File: config.mk
export PLATFORM = ihp-sg13g2
export DESIGN_NAME = clock_set_ctrl
export DESIGN_NICKNAME = d
export VERILOG_FILES = /design/src/rtl/clock_ctrl_pkg.sv /design/src/rtl/clock_set_ctrl_blink.sv /design/src/rtl/clock_set_ctrl.sv
export SDC_FILE = /design/constraint.sdc
export NUM_CORES = 1
export LEC_CHECK = 0
export BUFFER_PORTS_ARGS = -buffer_cell sg13g2_buf_2
export CAP_MARGIN = 15
export CORE_ASPECT_RATIO = 1.1
export CORE_MARGIN = 24
export CORE_UTILIZATION = 50
export CTS_BUF_LIST = sg13g2_buf_8
export CTS_CLUSTER_SIZE = 6
export DETAILED_ROUTE_END_ITERATION = 10
export GPL_ROUTABILITY_DRIVEN = 0
export HOLD_SLACK_MARGIN = 0.08
export PLACE_DENSITY = 0.71
export SLEW_MARGIN = 20
export SYNTH_ARGS = -nofsm -noshare
export SYNTH_HDL_FRONTEND = slang
export SYNTH_HIERARCHICAL = 1
export SYNTH_SLANG_ARGS = --single-unit
export TNS_END_PERCENT = 1
File: constraint.sdc
create_clock -name clk -period 1.65 [get_ports clk]
set_input_delay 0.2475 -clock clk [delete_from_list [all_inputs] [get_ports clk]]
set_output_delay 0.2475 -clock clk [all_outputs]
set_load 0.05 [all_outputs]
File: src/rtl/clock_ctrl_pkg.sv
// Shared state encoding and field indices for the clock edit controller.
package clock_ctrl_pkg;

  typedef enum logic [1:0] {
    ST_RUN   = 2'd0,
    ST_EDIT  = 2'd1,
    ST_CLEAR = 2'd2
  } state_e;

  localparam int F_SEC  = 0;
  localparam int F_MIN  = 1;
  localparam int F_HOUR = 2;
  localparam int F_DAY  = 3;
  localparam int F_MON  = 4;
  localparam int F_YEAR = 5;
  localparam int F_CENT = 6;

endpackage

File: src/rtl/clock_set_ctrl_blink.sv
// Blink strobe for the selected display field. Held high when not running;
// a restart forces it high and restarts the half-period so a new selection
// shows up immediately.
module blink_gen #(
  parameter int BLINK_DIV = 25000000,
  parameter int BLINK_W   = 25
) (
  input  logic clk,
  input  logic rst,
  input  logic run,
  input  logic restart,
  output logic blink
);

  logic [BLINK_W-1:0] cnt_q, cnt_d;
  logic               blink_q, blink_d;

  // Next-state: count 0..BLINK_DIV-1, toggle on wrap.
  always_comb begin
    cnt_d   = cnt_q;
    blink_d = blink_q;
    if (!run || restart) begin
      cnt_d   = '0;
      blink_d = 1'b1;
    end else if (cnt_q == BLINK_W'(BLINK_DIV - 1)) begin
      cnt_d   = '0;
      blink_d = ~blink_q;
    end else begin
      cnt_d = cnt_q + 1'b1;
    end
  end

  // Divider and strobe registers.
  always_ff @(posedge clk) begin
    if (rst) begin
      cnt_q   <= '0;
      blink_q <= 1'b1;
    end else begin
      cnt_q   <= cnt_d;
      blink_q <= blink_d;
    end
  end

  assign blink = blink_q;

endmodule

File: src/rtl/clock_set_ctrl.sv
// Mode/edit sequencer for the clock's field counter chain.
//
//   state    | meaning
//   ---------+---------------------------------------------------------
//   ST_RUN   | chain free-running, tick forwarded to seconds enable
//   ST_EDIT  | chain frozen, one field selected, up/down pulses issued
//   ST_CLEAR | one-cycle preset of every field, then back to EDIT idx 0
module clock_set_ctrl
  import clock_ctrl_pkg::*;
#(
  parameter int NUM_FIELDS  = 7,
  parameter int IDX_W       = 3,
  parameter int TIMEOUT_SEC = 30,
  parameter int TO_W        = 5,
  parameter int BLINK_DIV   = 25000000,
  parameter int BLINK_W     = 25
) (
  input  logic                  clk,
  input  logic                  rst,
  input  logic                  tick_1hz,
  input  logic                  btn_mode,
  input  logic                  btn_next,
  input  logic                  btn_up,
  input  logic                  btn_down,
  input  logic                  btn_clear,
  output logic                  sec_en,
  output logic [NUM_FIELDS-1:0] up_o,
  output logic [NUM_FIELDS-1:0] down_o,
  output logic [NUM_FIELDS-1:0] preset_o,
  output logic [NUM_FIELDS-1:0] field_sel,
  output logic                  editing,
  output logic                  blink
);

  state_e                state_q, state_d;
  logic [IDX_W-1:0]      idx_q, idx_d;
  logic [TO_W-1:0]       to_q, to_d;
  logic                  sec_en_q, sec_en_d;
  logic [NUM_FIELDS-1:0] up_q, up_d;
  logic [NUM_FIELDS-1:0] down_q, down_d;
  logic [NUM_FIELDS-1:0] preset_q, preset_d;
  logic [NUM_FIELDS-1:0] sel_q, sel_d;
  logic                  editing_q, editing_d;
  logic [NUM_FIELDS-1:0] cur_onehot;
  logic                  blink_run, blink_restart;

  assign cur_onehot = NUM_FIELDS'(1) << idx_q;

  // Next-state, index, idle timer and output pulse decode.
  always_comb begin
    state_d  = state_q;
    idx_d    = idx_q;
    to_d     = to_q;
    up_d     = '0;
    down_d   = '0;
    unique case (state_q)
      ST_RUN: begin
        if (btn_mode) begin
          state_d = ST_EDIT;
          idx_d   = IDX_W'(F_SEC);
          to_d    = '0;
        end
      end
      ST_EDIT: begin
        if (btn_mode) begin
          state_d = ST_RUN;
          idx_d   = IDX_W'(F_SEC);
          to_d    = '0;
        end else if (btn_clear) begin
          state_d = ST_CLEAR;
          to_d    = '0;
        end else if (btn_next) begin
          idx_d = (idx_q == IDX_W'(NUM_FIELDS - 1)) ? '0 : idx_q + 1'b1;
          to_d  = '0;
        end else if (btn_up || btn_down) begin
          // Simultaneous up+down cancels the pulse but still counts as activity.
          up_d   = (btn_up && !btn_down) ? cur_onehot : '0;
          down_d = (btn_down && !btn_up) ? cur_onehot : '0;
          to_d   = '0;
        end else if (tick_1hz) begin
          if (to_q == TO_W'(TIMEOUT_SEC - 1)) begin
            state_d = ST_RUN;
            idx_d   = IDX_W'(F_SEC);
            to_d    = '0;
          end else begin
            to_d = to_q + 1'b1;
          end
        end
      end
      ST_CLEAR: begin
        state_d = ST_EDIT;
        idx_d   = IDX_W'(F_SEC);
        to_d    = '0;
      end
      default: begin
        state_d = ST_RUN;
        idx_d   = IDX_W'(F_SEC);
        to_d    = '0;
      end
    endcase

    // Outputs are decoded from the next state so the registered copies line
    // up with state_q on the following cycle.
    sec_en_d  = tick_1hz && (state_q == ST_RUN);
    preset_d  = (state_d == ST_CLEAR) ? '1 : '0;
    sel_d     = (state_d == ST_EDIT) ? (NUM_FIELDS'(1) << idx_d) : '0;
    editing_d = (state_d != ST_RUN);
  end

  assign blink_run     = (state_d == ST_EDIT);
  assign blink_restart = (state_d == ST_EDIT) && ((state_q != ST_EDIT) || (idx_d != idx_q));

  // State, counters and registered outputs.
  always_ff @(posedge clk) begin
    if (rst) begin
      state_q   <= ST_RUN;
      idx_q     <= '0;
      to_q      <= '0;
      sec_en_q  <= 1'b0;
      up_q      <= '0;
      down_q    <= '0;
      preset_q  <= '0;
      sel_q     <= '0;
      editing_q <= 1'b0;
    end else begin
      state_q   <= state_d;
      idx_q     <= idx_d;
      to_q      <= to_d;
      sec_en_q  <= sec_en_d;
      up_q      <= up_d;
      down_q    <= down_d;
      preset_q  <= preset_d;
      sel_q     <= sel_d;
      editing_q <= editing_d;
    end
  end

  blink_gen #(
    .BLINK_DIV (BLINK_DIV),
    .BLINK_W   (BLINK_W)
  ) u_blink (
    .clk     (clk),
    .rst     (rst),
    .run     (blink_run),
    .restart (blink_restart),
    .blink   (blink)
  );

  assign sec_en    = sec_en_q;
  assign up_o      = up_q;
  assign down_o    = down_q;
  assign preset_o  = preset_q;
  assign field_sel = sel_q;
  assign editing   = editing_q;

endmodule
==> results of run 1 <==
Yosys cell counts (6+ instances only):
cell type | number | area, µm²
a221oi_1 | 15 | 218
and3_1 | 6 | 76.2
and4_1 | 9 | 131
buf_1 | 11 | 79.8
buf_8 | 8 | 189
dfrbpq_1 | 59 | 2890
inv_1 | 13 | 70.8
nand2_1 | 18 | 131
nand2b_1 | 9 | 81.6
nand3_1 | 12 | 109
nand4_1 | 14 | 152
nor2_1 | 27 | 196
nor3_1 | 25 | 227
nor4_1 | 8 | 87.1
o21ai_1 | 15 | 136
or3_1 | 9 | 114
xnor2_1 | 11 | 160
xor2_1 | 6 | 87.1
state kept, by name, summed over array words and instances, names as in the netlist:
| register | flops |
|---|---|
| preset_o | 1 |
| u_blink/blink | 1 |
| up_o | 7 |
| down_o | 7 |
| u_blink/cnt_q | 25 |
| to_q | 5 |
| sec_en | 1 |
| idx_q | 3 |
| field_sel | 7 |
| state_q | 1 |
| editing | 1 |
stage by stage:
step	utilization (%)	setup TNS [ns]	instances	hold WS, ns
after floorplan	-	0	379	0.295
after global placement	57.3	0	423	0.312
after detailed placement	57.3	-0.00456	423	0.315
after CTS	61.2	0	445	0.203
after global routing	61.2	0	445	0.221
final	61.2	0	445	0.210
power by group through the flow:
stage	Sequential [mW]	Clock, mW	Combinational (mW)
after floorplan	1.98	0	0.0718
after global placement	1.97	0	0.109
after detailed placement	1.97	0	0.111
after CTS	1.95	1.20	0.111
after global routing	1.95	1.26	0.127
final	1.95	1.16	0.113
worst max-delay path, stage by stage, from the launching register on:
cell,delay (ns)
dfrbpq_1,0.23
a21oi_1,0.10
mux2_1,0.12
nand4_1,0.18
mux2_1,0.17
a21o_1,0.10
inv_1,0.03
nand3b_1,0.10
buf_4,0.12
buf_2,0.11
a221oi_1,0.11
routing by layer:
layer	global-route usage [%]	wire length [µm]	part of all wire, %	vias to the layer above
Metal5	0	0	0	-
Metal4	0	392	4.2	0
Metal3	9.25	4340	46	79
Metal2	14.5	4710	50	1094
Metal1	-	-	-	1382
worst min path at each step:
stage                       from                end  slack, ns
2_1_floorplan  u_blink/cnt_q[14]  u_blink/cnt_q[14]       0.30
3_3_place_gp   u_blink/cnt_q[14]  u_blink/cnt_q[14]       0.31
3_5_place_dp             to_q[4]            to_q[4]       0.31
4_1_cts                 tick_1hz             sec_en       0.20
5_1_grt                 tick_1hz             sec_en       0.22
6_report                tick_1hz             sec_en       0.21
area by class of cell:
type / instances / share of cell area, %
Sequential cell: 59 / 42.4
Tie cell: 59 / 6.27
Inverter: 14 / 1.14
Timing Repair Buffer: 70 / 8.90
Clock buffer: 17 / 5.87
Clock inverter: 5 / 0.399
Multi-Input combinational cell: 221 / 35.0
cells by family (layout without fill, tap and decap cells):
| kind of cell | count (synthesis) | after routing | share of synthesized area, % |
|---|---|---|---|
| xor+xnor | 17 | 17 | 4.31 |
| mux | 3 | 3 | 0.950 |
| simple gates | 163 | 163 | 28.9 |
| compound gates | 38 | 38 | 7.60 |
| flops | 59 | 59 | 50.5 |
| buf+inv | 40 | 106 | 7.54 |
| other cells | 2 | 59 | 0.253 |
repair_timing:
action                                  CTS  global route
hold buffers                              0             0
endpoints found under the setup margin    0             2
gates resized for setup                   0             1
endpoints found under the hold margin     0             0
==> metrics.yaml, run 1 <==
critPathKind: "reg2reg"
dp_slack_ns: -0.00456
grt_max_degree: 17
slew_headroom_pct: 83.8
drtPass1Iterations: 4
avgViaCountPerCell: 5.74
cts_tree: "built"
fp-row-count: 29
fmax_mhz: 659
clkLatencyLatePin_ns: 0.22
grt_overflow: 0
syn2layout_area_growth_pct: 19.2
switching_share_pct: 15.1
worstPathArrival_ns: 1.59
crit_path_end: "u_blink/cnt_q[22]"
rrSetupSlack_ns: 0.13
crit_fanout: 8
dr_total_vias: 2555
io_pins: 39
drive_above_1_share_pct: 17.8
outcome: "finished, violations left"
fin_ws_ns: 0.133
p_switching_uw: 488
worstReg2RegEnd: "u_blink/cnt_q[22]"
drtIter0Drc: 287
multi_input_area_um2: 2390
coreArea_um2: 11200
crit_start: "idx_q[2]"
h-tree-depth: 4
reg2reg_depth: 10
period_needed_ns: 1.52
skew_ns: 0.00431
hold_viol: 0
worst_ep_required_time_ns: 1.73
track_usage_pct: 5.82
die-area_um2: 24000
clk_pin_slew_ns: 0.03
final_cell_mix: "59 x tiehi, 58 x dfrbpq_1, 43 x buf_2, 27 x nor2_1, 25 x nor3_1"
final_antenna_net_count: 0
min_period_over_period_pct: 91.9
r2r_start: "idx_q[2]"
synth_area_um2: 5730
cts_inserted_buffers: 17
leakage_nw: 298
powerDensity_nw_per_um2: 473
internal_power_mw: 2.74
rsz0062_at_grt: "false"
fin_nets: 450
yosysSeqAreaShare_pct: 50.5
combPwrFrac_pct: 3.5
nFillCells: 603
fanout_violations: 1
syn_inst: 322
ys_seq_elements: 59
nWellTaps: 0
post_dp_cell_area_um2: 6400
yosys.cell_types.count: 35
cts_setup_buffers: 0
clockBufferDepth: 2
startpoint_type: "flip-flop"
wire_per_inst_um: 21.2
maxSlewViolCount: 0
final_common_cell: "tiehi"
initial_core_util_pct: 51.4
drc: 0
portBuffers: 38
die_y_um: 160
holdPathStages: 3
violations: "fanout limit"
routed_wl_um: 9440
syn_area_per_cell_um2: 17.8
insertedDiodeCount: 0
cap_violations: 0
clock-root-buffer: "buf_8"
p_seq_share_pct: 60.5
grt_antenna_before_repair: 0
final_area_um2: 6830
worst_pin_slew_ns: 0.407
worstHoldPathType: "in2reg"
setup-violations-final: 0
fin_total_pwr_mw: 3.23
grt_pass1_wl_um: 15600
die_width_um: 150
cp-end-kind: "flip-flop"
peakVddDrop_uv: 5200
clock_sinks: 59
grt_pass1_vias: 2571
ys.flop_type: "dfrbpq_1"
synth_warnings: 4
pwr-share-clk_pct: 36.0
seq_area_um2: 2890
place.detailed.hpwl_um: 7280
Note: power is estimated with default switching activity, not from simulation.
==> run 2, diff against run 1 <==
--- a/config.mk
+++ b/config.mk
@@ -9,13 +9,13 @@
 export CAP_MARGIN = 15
 export CORE_ASPECT_RATIO = 1.1
 export CORE_MARGIN = 24
-export CORE_UTILIZATION = 50
+export CORE_UTILIZATION = 59
 export CTS_BUF_LIST = sg13g2_buf_8
 export CTS_CLUSTER_SIZE = 6
 export DETAILED_ROUTE_END_ITERATION = 10
 export GPL_ROUTABILITY_DRIVEN = 0
 export HOLD_SLACK_MARGIN = 0.08
-export PLACE_DENSITY = 0.71
+export PLACE_DENSITY = 0.82
 export SLEW_MARGIN = 20
 export SYNTH_ARGS = -nofsm -noshare
 export SYNTH_HDL_FRONTEND = slang
==> run 2 against run 1 <==
Effect of this change: the flow still finishes with violations (fanout limit); fmax is 1.7% higher; first-iteration DRC count is 27% lower; combinational power hardly changed; clock skew is 0.0017 ns lower; clock power hardly changed; non-clock buffer count is 3 higher; critical path type unchanged; highest routed layer unchanged.
==> metrics.yaml, run 2 (synthesis gave the netlist of run 1 again) <==
portBuffers: 38  # unchanged
slew_headroom_pct: 82.9  # was 83.8%
largest_reg_flops: 25  # unchanged
die_y_um: 151  # was 160 µm
cts_inserted_buffers: 17  # unchanged
post_dp_cell_area_um2: 6390  # was 6400 µm²
top_register: "u_blink/cnt_q"  # unchanged
rrSetupSlack_ns: 0.16  # was 0.13 ns
routed_wl_um: 9830  # was 9440 µm
final_antenna_net_count: 0  # unchanged
tns_ns: 0  # unchanged
startpoint_type: "flip-flop"  # unchanged
drtPass1Iterations: 4  # unchanged
combPwrFrac_pct: 3.5  # about the same
die_width_um: 142  # was 150 µm
hold_buffers: 0  # unchanged
grt_max_degree: 17  # unchanged
p_seq_share_pct: 60.3  # was 60.5%
nWellTaps: 0  # unchanged
min_period_over_period_pct: 90.3  # was 91.9%
grt_antenna_before_repair: 0  # unchanged
worstHoldPathType: "in2reg"  # unchanged
clk_pin_slew_ns: 0.03  # about the same
fp-row-count: 26  # was 29
final_cell_mix: "59 x dfrbpq_1, 59 x tiehi, 41 x buf_2, 31 x buf_1, 27 x nor2_1"  # was 59 x tiehi, 58 x dfrbpq_1, 43 x buf_2, 27 x nor2_1, 25 x nor3_1
drtIter0Drc: 209  # was 287
pwr-share-clk_pct: 36.1  # was 36.0%
p_switching_uw: 498  # was 488 µW
holdPathStages: 2  # was 3
grt_pass1_vias: 2681  # was 2571
cts_tree: "built"  # unchanged
die-area_um2: 21500  # was 24000 µm²
switching_share_pct: 15.4  # was 15.1%
rsz0062_at_grt: "false"  # unchanged
worstPathArrival_ns: 1.58  # was 1.59 ns
place.detailed.hpwl_um: 7620  # was 7280 µm
clock-root-buffer: "buf_8"  # unchanged
violations: "fanout limit"  # unchanged
avgViaCountPerCell: 5.85  # was 5.74
outcome: "finished, violations left"  # unchanged
maxSlewViolCount: 0  # unchanged
hold_slack_ns: 0.186  # was 0.210 ns
dr_total_vias: 2621  # was 2555
holdPathEnd: "idx_q[0]"  # was sec_en
worst_ep_required_time_ns: 1.73  # about the same
fanout_violations: 1  # unchanged
drc: 0  # unchanged
grt_pass1_wl_um: 16400  # was 15600 µm
period_needed_ns: 1.49  # was 1.52 ns
r2r_start: "idx_q[0]"  # was idx_q[2]
hold_viol: 0  # unchanged
powerDensity_nw_per_um2: 474  # was 473 nW/µm²
setup-violations-final: 0  # unchanged
final_area_um2: 6830  # about the same
cap_violations: 0  # unchanged
io_pins: 39  # unchanged
cp-end-kind: "flip-flop"  # unchanged
skew_ns: 0.00257  # was 0.00431 ns
clkLatencyLatePin_ns: 0.22  # about the same
h-tree-depth: 4  # unchanged
worstReg2RegEnd: "u_blink/cnt_q[12]"  # was u_blink/cnt_q[22]
peakVddDrop_uv: 5150  # was 5200 µV
hold_start: "rst"  # was tick_1hz
clockBufferDepth: 2  # unchanged
reg2reg_depth: 10  # unchanged
fin_nets: 453  # was 450
crit_fanout: 8  # unchanged
coreArea_um2: 9200  # was 11200 µm²
leakage_nw: 182  # was 298 nW
track_usage_pct: 6.64  # was 5.82%
critPathKind: "reg2reg"  # unchanged
insertedDiodeCount: 0  # unchanged
wire_per_inst_um: 22.0  # was 21.2 µm
syn2layout_area_growth_pct: 19.2  # about the same
worst_pin_slew_ns: 0.428  # was 0.407 ns
fmax_mhz: 671  # was 659 MHz
internal_power_mw: 2.74  # about the same
drive_above_1_share_pct: 16.5  # was 17.8%
initial_core_util_pct: 62.3  # was 51.4%
clock_sinks: 59  # unchanged
grt_overflow: 0  # unchanged
nFillCells: 409  # was 603
final_util_pct: 74.2  # was 61.2%
-- run 2: changes by cell type in the layout (fill, tap and decap cells not counted) --
| cell | change |
|---|---|
| buf_1 | +7 |
| buf_2 | -2 |
| buf_4 | -2 |
| dfrbpq_1 | +1 |
| dfrbpq_2 | -1 |
-- run 2: worst max-delay path by stage --
stage,start,end,slack (ns)
after CTS,idx_q[0],u_blink/cnt_q[12],0.15
final,idx_q[0],u_blink/cnt_q[12],0.16
after global placement,btn_clear,u_blink/cnt_q[14],0.09
after global routing,idx_q[0],u_blink/cnt_q[14],0.007
after detailed placement,btn_clear,u_blink/cnt_q[12],0.01
after floorplan,btn_clear,u_blink/cnt_q[3],0.15
-- run 2: what timing repair did --
item | CTS | global route
setup buffers | 0 | 1
gates resized for setup | 0 | 0
endpoints found under the setup margin | 0 | 5
-- run 2: worst max-delay path, stage by stage (launching register included) --
cell and delay [ns]:
dfrbpq_1 0.26, nand2b_1 0.11, and2_1 0.10, a221oi_1 0.19
o21ai_1 0.12, a21o_1 0.13, inv_1 0.03, nand3b_1 0.08
buf_4 0.11, buf_1 0.10, nor3_1 0.12
-- run 2: power by group through the flow --
stage,logic (mW),clock network (mW),registers (mW)
final,0.114,1.17,1.95
after global routing,0.127,1.25,1.95
after CTS,0.111,1.19,1.95
after detailed placement,0.110,0,1.97
after global placement,0.108,0,1.97
after floorplan,0.0718,0,1.98
-- run 2: layout make-up --
type | count | area [µm²] | area share (%)
Sequential cell | 59 | 2890 | 42.3
Tie cell | 59 | 428 | 6.27
Clock inverter | 5 | 27.2 | 0.399
Timing Repair Buffer | 73 | 611 | 8.96
Multi-Input combinational cell | 221 | 2390 | 35.0
Inverter | 14 | 78.0 | 1.14
Clock buffer | 17 | 401 | 5.87
-- run 2: per-layer routing --
layer | GRT usage, % | wire [µm]
Metal3 | 10.4 | 4310
Metal4 | 0.0209 | 285
Metal5 | 0 | 0
Metal2 | 16.8 | 5240
-- run 2: stage by stage --
stage | power, mW | std cells | setup slack, ns
floorplan | 2.05 | 379 | 0.154
global placement | 2.08 | 425 | 0.0920
detailed placement | 2.08 | 425 | 0.0149
CTS | 3.25 | 447 | 0.148
global route | 3.33 | 448 | 0.00719
finish | 3.24 | 448 | 0.159
